### config.mk
export PLATFORM = asap7
export DESIGN_NAME = inequality_cmp_flat
export DESIGN_NICKNAME = d
export VERILOG_FILES = /design/src/rtl/inequality_cmp_if.sv /design/src/rtl/inequality_cmp.sv /design/src/flat_wrapper.sv
export SDC_FILE = /design/constraint.sdc
export NUM_CORES = 1
export LEC_CHECK = 0
export BUFFER_PORTS_ARGS = -buffer_cell BUFx2_ASAP7_75t_R
export CORE_AREA = 2 2 6.1 6.3
export CORNER = WC
export CTS_CLUSTER_SIZE = 28
export DETAILED_ROUTE_END_ITERATION = 16
export DIE_AREA = 0 0 8.1 8.3
export PLACE_DENSITY = 0.46
export SLEW_MARGIN = 25
export SYNTH_ARGS = -nofsm -noshare
export SYNTH_HDL_FRONTEND = slang
export SYNTH_SLANG_ARGS = --single-unit
### constraint.sdc
# times in ps, capacitances in fF
create_clock -name clk -period 530 [get_ports clk]
set_clock_uncertainty 10 [all_clocks]
set_input_delay 79.5 -clock clk [delete_from_list [all_inputs] [get_ports clk]]
set_output_delay 79.5 -clock clk [all_outputs]
set_load 1 [all_outputs]
### src/rtl/inequality_cmp_if.sv
// Sample/result bundle for inequality_cmp; hit_cnt exists only with INEQ_HITCNT_EN.
interface inequality_cmp_if;
  logic [3:0] num;
  logic       in_valid;
  logic [2:0] out;
  logic       out_valid;
`ifdef INEQ_HITCNT_EN
  logic [7:0] hit_cnt;
`endif

  modport master (
    output num, in_valid,
    input  out, out_valid
`ifdef INEQ_HITCNT_EN
    , input hit_cnt
`endif
  );

  modport slave (
    input  num, in_valid,
    output out, out_valid
`ifdef INEQ_HITCNT_EN
    , output hit_cnt
`endif
  );
endinterface

### src/rtl/inequality_cmp.sv
// Registered 4-bit unsigned {gt, lt, ne} flags against fixed thresholds; 1-cycle latency.
// No backpressure: every accepted sample yields a result. INEQ_HITCNT_EN adds a saturating gt counter.
module inequality_cmp #(
  parameter logic [3:0] HI_THR = 4'd5,
  parameter logic [3:0] LO_THR = 4'd4,
  parameter logic [3:0] EXCL   = 4'd0
) (
  input logic             clk,
  input logic             rst_n,
  inequality_cmp_if.slave bus
);

  logic gt_flag;
  logic lt_flag;
  logic ne_flag;

  always_comb begin
    gt_flag = (bus.num > HI_THR);
    lt_flag = (bus.num < LO_THR);
    ne_flag = (bus.num != EXCL);
  end

  // out holds its last value when no sample is accepted; only the valid pulse drops.
  always_ff @(posedge clk or negedge rst_n) begin
    if (!rst_n) begin
      bus.out       <= 3'b000;
      bus.out_valid <= 1'b0;
    end else begin
      bus.out_valid <= bus.in_valid;
      if (bus.in_valid) begin
        bus.out <= {gt_flag, lt_flag, ne_flag};
      end
    end
  end

`ifdef INEQ_HITCNT_EN
  always_ff @(posedge clk or negedge rst_n) begin
    if (!rst_n) begin
      bus.hit_cnt <= 8'd0;
    end else if (bus.in_valid && gt_flag && (bus.hit_cnt != 8'hff)) begin
      bus.hit_cnt <= bus.hit_cnt + 8'd1;
    end
  end
`endif

endmodule

### src/flat_wrapper.sv
// flat-port wrapper written by rule: the top's interface ports become plain ports
module inequality_cmp_flat 
#(
  parameter logic [3:0] HI_THR = 4'd5,
  parameter logic [3:0] LO_THR = 4'd4,
  parameter logic [3:0] EXCL   = 4'd0
)
  (clk, rst_n, bus_num, bus_in_valid, bus_out, bus_out_valid);
  inequality_cmp_if bus_i ();
  input logic clk;
  input logic rst_n;
  input wire logic [$bits(bus_i.num)-1:0] bus_num;
  input wire logic [$bits(bus_i.in_valid)-1:0] bus_in_valid;
  output wire logic [$bits(bus_i.out)-1:0] bus_out;
  output wire logic [$bits(bus_i.out_valid)-1:0] bus_out_valid;
  assign bus_i.num = bus_num;
  assign bus_i.in_valid = bus_in_valid;
  assign bus_out = bus_i.out;
  assign bus_out_valid = bus_i.out_valid;
  inequality_cmp #(.HI_THR(HI_THR), .LO_THR(LO_THR), .EXCL(EXCL)) u_core (.clk(clk), .rst_n(rst_n), .bus(bus_i));
endmodule
# Word level (Yosys, flattened, before mapping)
# Index checks and enable logic that the tools add are counted.
# word_totals
output_inout_bits,4
inputBits,7
ff_bits,4
word_cells,5
# classes
order_cmp,2
n_reduce_logical,1
# ops
cell,count
$gt A4 B3 Y1 const B,1
$lt A4 B3 Y1 const B,1
$reduce_bool A4 Y1,1

# Logic depth before layout (Yosys ltp)
# logic_depth
word_depth,1
depth_mapped,3
mapped_depth_nobuf,3

# Worst setup path before layout
# OpenSTA, ideal clock, no wires.
# synth_path
path_kind,input-to-reg
startpoint,input port bus_in_valid
endpoint,"register, netlist name u_core.bus.out[0]"
path_buffers,0
setup_slack_ps,327.0
t_required_ps,508.1
arrival_time_ps,181.1
setup_ps,11.9
stages,3
path_cell_list,INVx3 -> OR5x1 -> OA21x2
# synth_lines
element,line_no,text
"start, declared",flat_wrapper.sv:13,input wire logic [$bits(bus_i.in_valid)-1:0] bus_in_valid;

# Worst setup path in the final report
# layout_path
startpoint,"register, netlist name u_core.bus.out[2]"
endpoint,output port bus_out[2]
# layout_lines
element,line_no,text
"end, declared",flat_wrapper.sv:14,output wire logic [$bits(bus_i.out)-1:0] bus_out;
# No word-level cell between the ends.

==> flow_summary.html <==
<table>
<tr><th>Metric</th><th>Value</th></tr>
<tr><th colspan="2">CTS</th></tr>
<tr><td>Library cell used as clock root buffer</td><td>BUFx2</td></tr>
<tr><td>Number of buffers inserted during clock tree synthesis</td><td>3</td></tr>
<tr><td>Clock tree from TritonCTS</td><td>built</td></tr>
<tr><td>Number of levels the H-tree was split into</td><td>1</td></tr>
<tr><td>Clock network latency to the later pin of the worst-skew pair</td><td>49 ps</td></tr>
<tr><td>Quantity of gates resized following cts</td><td>0</td></tr>
<tr><td>Clock sink count</td><td>4</td></tr>
<tr><td>Post-CTS setup buffer count</td><td>0</td></tr>
<tr><td>Clock input transition at the sequential cells of the worst setup and hold paths</td><td>15 ps</td></tr>
<tr><td>Number of buffers added to fix hold violations after cts</td><td>0</td></tr>
<tr><td>Max clock buf depth</td><td>2</td></tr>
<tr><th colspan="2">Setup path</th></tr>
<tr><td>Startpoint kind of the worst setup timing path</td><td>flop</td></tr>
<tr><td>Req. time, crit path</td><td>around 440 ps</td></tr>
<tr><td>Cell-by-cell trace of the critical path</td><td>INVx1 -&gt; BUFx2</td></tr>
<tr><td>Number of cells on the worst reg-to-reg path</td><td>2</td></tr>
<tr><td>CP peak stage delay</td><td>just under 100 ps</td></tr>
<tr><td>Cell family with most CP delay</td><td>flip-flops</td></tr>
<tr><td>Maximum fanout count along the critical path</td><td>2</td></tr>
<tr><td>Cell count along the critical path</td><td>2</td></tr>
<tr><td>CP arrival</td><td>a little under 200 ps</td></tr>
<tr><td>Kind of critical path</td><td>flop to output port</td></tr>
<tr><td>Crit path buffers/inverters</td><td>2</td></tr>
<tr><td>Endpoint class of the critical path</td><td>output port</td></tr>
<tr><td>Worst path slowest cell</td><td>DFFASRHQNx1</td></tr>
<tr><th colspan="2">Logic synthesis</th></tr>
<tr><td>Dominant cells by area after synthesis</td><td>DFFASRHQNx1 60%, OA21x2 8.1%, INVx1 7.0%</td></tr>
<tr><td>Synthesized cell area</td><td>around 2.5 µm²</td></tr>
<tr><td>Mean Syn Cell Area</td><td>~0.15 µm²</td></tr>
<tr><td>Yosys top cell by area</td><td>DFFASRHQNx1</td></tr>
<tr><td>Count of yosys warnings during synthesis</td><td>1</td></tr>
<tr><td>Part of the Yosys area used for sequential elements</td><td>0.605</td></tr>
<tr><td>Number of distinct library cells after synthesis</td><td>10</td></tr>
<tr><td>Register bit total from synthesis</td><td>4</td></tr>
<tr><td>Area share of the largest cell type after synthesis</td><td>0.605</td></tr>
<tr><td>Synthesized instance count</td><td>17</td></tr>
<tr><th colspan="2">Timing</th></tr>
<tr><td>Setup TNS after final layout</td><td>0 ps</td></tr>
<tr><td>Final max-slew violation count</td><td>0</td></tr>
<tr><td>Max Clock Freq</td><td>3480 MHz</td></tr>
<tr><td>Post-route minimum period</td><td>approximately 290 ps</td></tr>
<tr><td>Number of setup violations in the final report</td><td>0</td></tr>
<tr><td>Slew at the pin closest to its max-slew limit</td><td>49.6 ps</td></tr>
<tr><td>Number of hold violations in the final report</td><td>0</td></tr>
<tr><td>Setup repair after global routing missed its margin</td><td>no</td></tr>
<tr><td>Part of the cycle the worst path needs</td><td>0.543</td></tr>
<tr><td>Worst slew slack as a fraction of its limit</td><td>0.845</td></tr>
<tr><th colspan="2">Drt</th></tr>
<tr><td>M3 wire length</td><td>19 µm</td></tr>
<tr><td>Number of routed nets with antenna violations</td><td>0</td></tr>
<tr><td>Pre-antenna DRT Iters</td><td>2</td></tr>
<tr><td>DRT Wirelength</td><td>67 µm</td></tr>
<tr><td>Total M4 wirelength after detailed routing</td><td>between 15 and 20 µm</td></tr>
<tr><td>Per-cell routed wire length</td><td>roughly 1.1 µm</td></tr>
<tr><td>Total number of vias</td><td>slightly above 200</td></tr>
<tr><td>Detailed-routing wirelength on M2</td><td>~27 µm</td></tr>
<tr><td>Post-detailed-route via-to-cell ratio</td><td>3.24</td></tr>
<tr><td>Drt initial violations</td><td>6</td></tr>
<tr><td>Drc violations</td><td>0</td></tr>
<tr><th colspan="2">Cells and area</th></tr>
<tr><td>Final nets</td><td>42</td></tr>
<tr><td>Synthesis-to-finish area growth</td><td>77.9%</td></tr>
<tr><td>Final Util</td><td>0.276</td></tr>
<tr><td>Most common cell after layout, fill and taps aside</td><td>BUFx2</td></tr>
<tr><td>Final-layout fill cell count</td><td>a little over 80</td></tr>
<tr><td>Antenna cells</td><td>0</td></tr>
<tr><td>Fraction of final layout cells sized beyond drive strength 1</td><td>0.485</td></tr>
<tr><td>Cell area after layout</td><td>~4.5 µm²</td></tr>
<tr><td>Fin cells</td><td>63</td></tr>
<tr><td>Top library cells by usage in the layout, fill and taps aside</td><td>13 x BUFx2, 4 x INVx1, 4 x DFFASRHQNx1, 4 x TIEHIx1, 2 x OA21x2</td></tr>
<tr><th colspan="2">Global routing</th></tr>
<tr><td>GR Overflow Total</td><td>0</td></tr>
<tr><td>Global-route wire length before repair</td><td>104 µm</td></tr>
<tr><td>Largest net degree at the start of global routing</td><td>5</td></tr>
<tr><td>GRT Resource Usage Total</td><td>0.0142</td></tr>
<tr><td>Vias in the first global route</td><td>223</td></tr>
<tr><th colspan="2">Floorplan</th></tr>
<tr><td>DIE WIDTH</td><td>between 8 and 9 µm</td></tr>
<tr><td>Count of boundary I/O pins</td><td>11</td></tr>
<tr><td>Die area</td><td>67.2 µm²</td></tr>
<tr><td>Row count</td><td>15</td></tr>
<tr><td>Starting Density</td><td>0.155</td></tr>
<tr><td>Placeable core region</td><td>16.2 µm²</td></tr>
<tr><td>Vertical die dimension</td><td>8.30 µm</td></tr>
<tr><th colspan="2">Power and ir drop</th></tr>
<tr><td>Part of the power in combinational logic</td><td>0.167</td></tr>
<tr><td>Sequential power share</td><td>0.397</td></tr>
<tr><td>Static power due to leakage</td><td>35.0 nW</td></tr>
<tr><td>Max VDD drop</td><td>about 660 µV</td></tr>
<tr><td>Power per cell area</td><td>3680 mW/mm²</td></tr>
<tr><td>Clock power share</td><td>0.436</td></tr>
<tr><td>Final total power</td><td>16.4 µW</td></tr>
<tr><td>Sw Pwr</td><td>approximately 4.3 µW</td></tr>
<tr><td>Internal power</td><td>12.1 µW</td></tr>
<tr><td>Proportion of total power due to net switching</td><td>0.263</td></tr>
<tr><th colspan="2">Worst hold path</th></tr>
<tr><td>Worst hold path class</td><td>input pin to asynchronous set/reset pin</td></tr>
<tr><th colspan="2">Place</th></tr>
<tr><td>Buffers on Ports</td><td>10</td></tr>
<tr><td>Placed cell areas</td><td>roughly 4.2 µm²</td></tr>
<tr><td>Placer's final routability congestion estimate</td><td>about 0.5</td></tr>
<tr><td>Placed Instances</td><td>60</td></tr>
<tr><td>Post-detail-place hpwl</td><td>around 60 µm</td></tr>
<tr><th colspan="2">Run status</th></tr>
<tr><td>Run status</td><td>finished, final reports clean</td></tr>
<tr><th colspan="2">Run</th></tr>
<tr><td>Max-capacitance violation count</td><td>0</td></tr>
</table>
[cells in the mapped netlist (all sizes together)]
cell / number
AO21: 1
DFFASRHQN: 4
INV: 5
NAND2: 1
OA21: 2
OAI21: 1
OR3: 1
OR5: 1
TIEHI: 1
[sequential cells by signal, summed over array words and instances, names as in the netlist]
signal                count
u_core.bus.out            3
u_core.bus.out_valid      1
[per-stage QoR]
| stage | hold slack [ps] | worst slack, ps |
|---|---|---|
| 5_1_grt | 9.81 | 232 |
| 3_5_place_dp | 65.9 | 279 |
| 2_1_floorplan | 41.3 | 327 |
| 4_1_cts | 11.3 | 241 |
| 6_report | 11.4 | 242 |
| 3_3_place_gp | 65.4 | 282 |
[cell type report]
type	count	area [µm²]	area share
clock buffer	3	0.219	0.0490
timing repair buffer	10	0.729	0.163
sequential	4	1.52	0.340
inverter	5	0.248	0.0556
multi-input combinational	7	0.700	0.157
tie	4	0.175	0.0392
tap	30	0.875	0.196
[logic make-up (layout without fill, tap and decap cells)]
logic type	after synthesis	count (layout)	synth area share
buffers and inverters	5	18	0.0988
AOI/OAI and AO/OA	4	4	0.163
DFF	4	4	0.605
and+or+nand+nor	3	3	0.116
other	1	4	0.0174
[power by group through the flow]
stage	clock, mW	sequential [mW]	combinational, mW
final	0.00717	0.00653	0.00274
after global routing	0.00782	0.00656	0.00291
after detailed placement	0	0.00661	0.00278
after floorplan	0	0.00658	0.00121
after CTS	0.00732	0.00654	0.00278
after global placement	0	0.00661	0.00270
[worst reg2reg max path: cells and delay by family (launching register included)]
kind	cells	stage delay, ps
DFF	1	97
AOI/OAI and AO/OA	1	35
and+or+nand+nor	1	29
[metal layers]
metal / global-route usage / vias to the layer above / share of wire
M3: 0.0158 / 14 / 0.28
M7: 0 / - / 0
M2: 0.0244 / 106 / 0.40
M4: 0.0240 / 3 / 0.27
M1: - / 81 / -
M6: 0 / 0 / 0
M5: 0.00933 / 0 / 0.030
[final timing paths]
check	startpoint	end	slack (ps)
worst max-delay path	u_core.bus.out[2]	bus_out[2]	242
worst min-delay path	rst_n	u_core.bus.out[2]	11
worst max register to register	u_core.bus.out[2]	u_core.bus.out[2]	330
worst min register to register	u_core.bus.out[1]	u_core.bus.out[1]	73
max in group asynchronous	rst_n	u_core.bus.out[0]	484
min in group clk	bus_in_valid	u_core.bus.out_valid	33
Note: power is estimated with default switching activity, not from simulation.
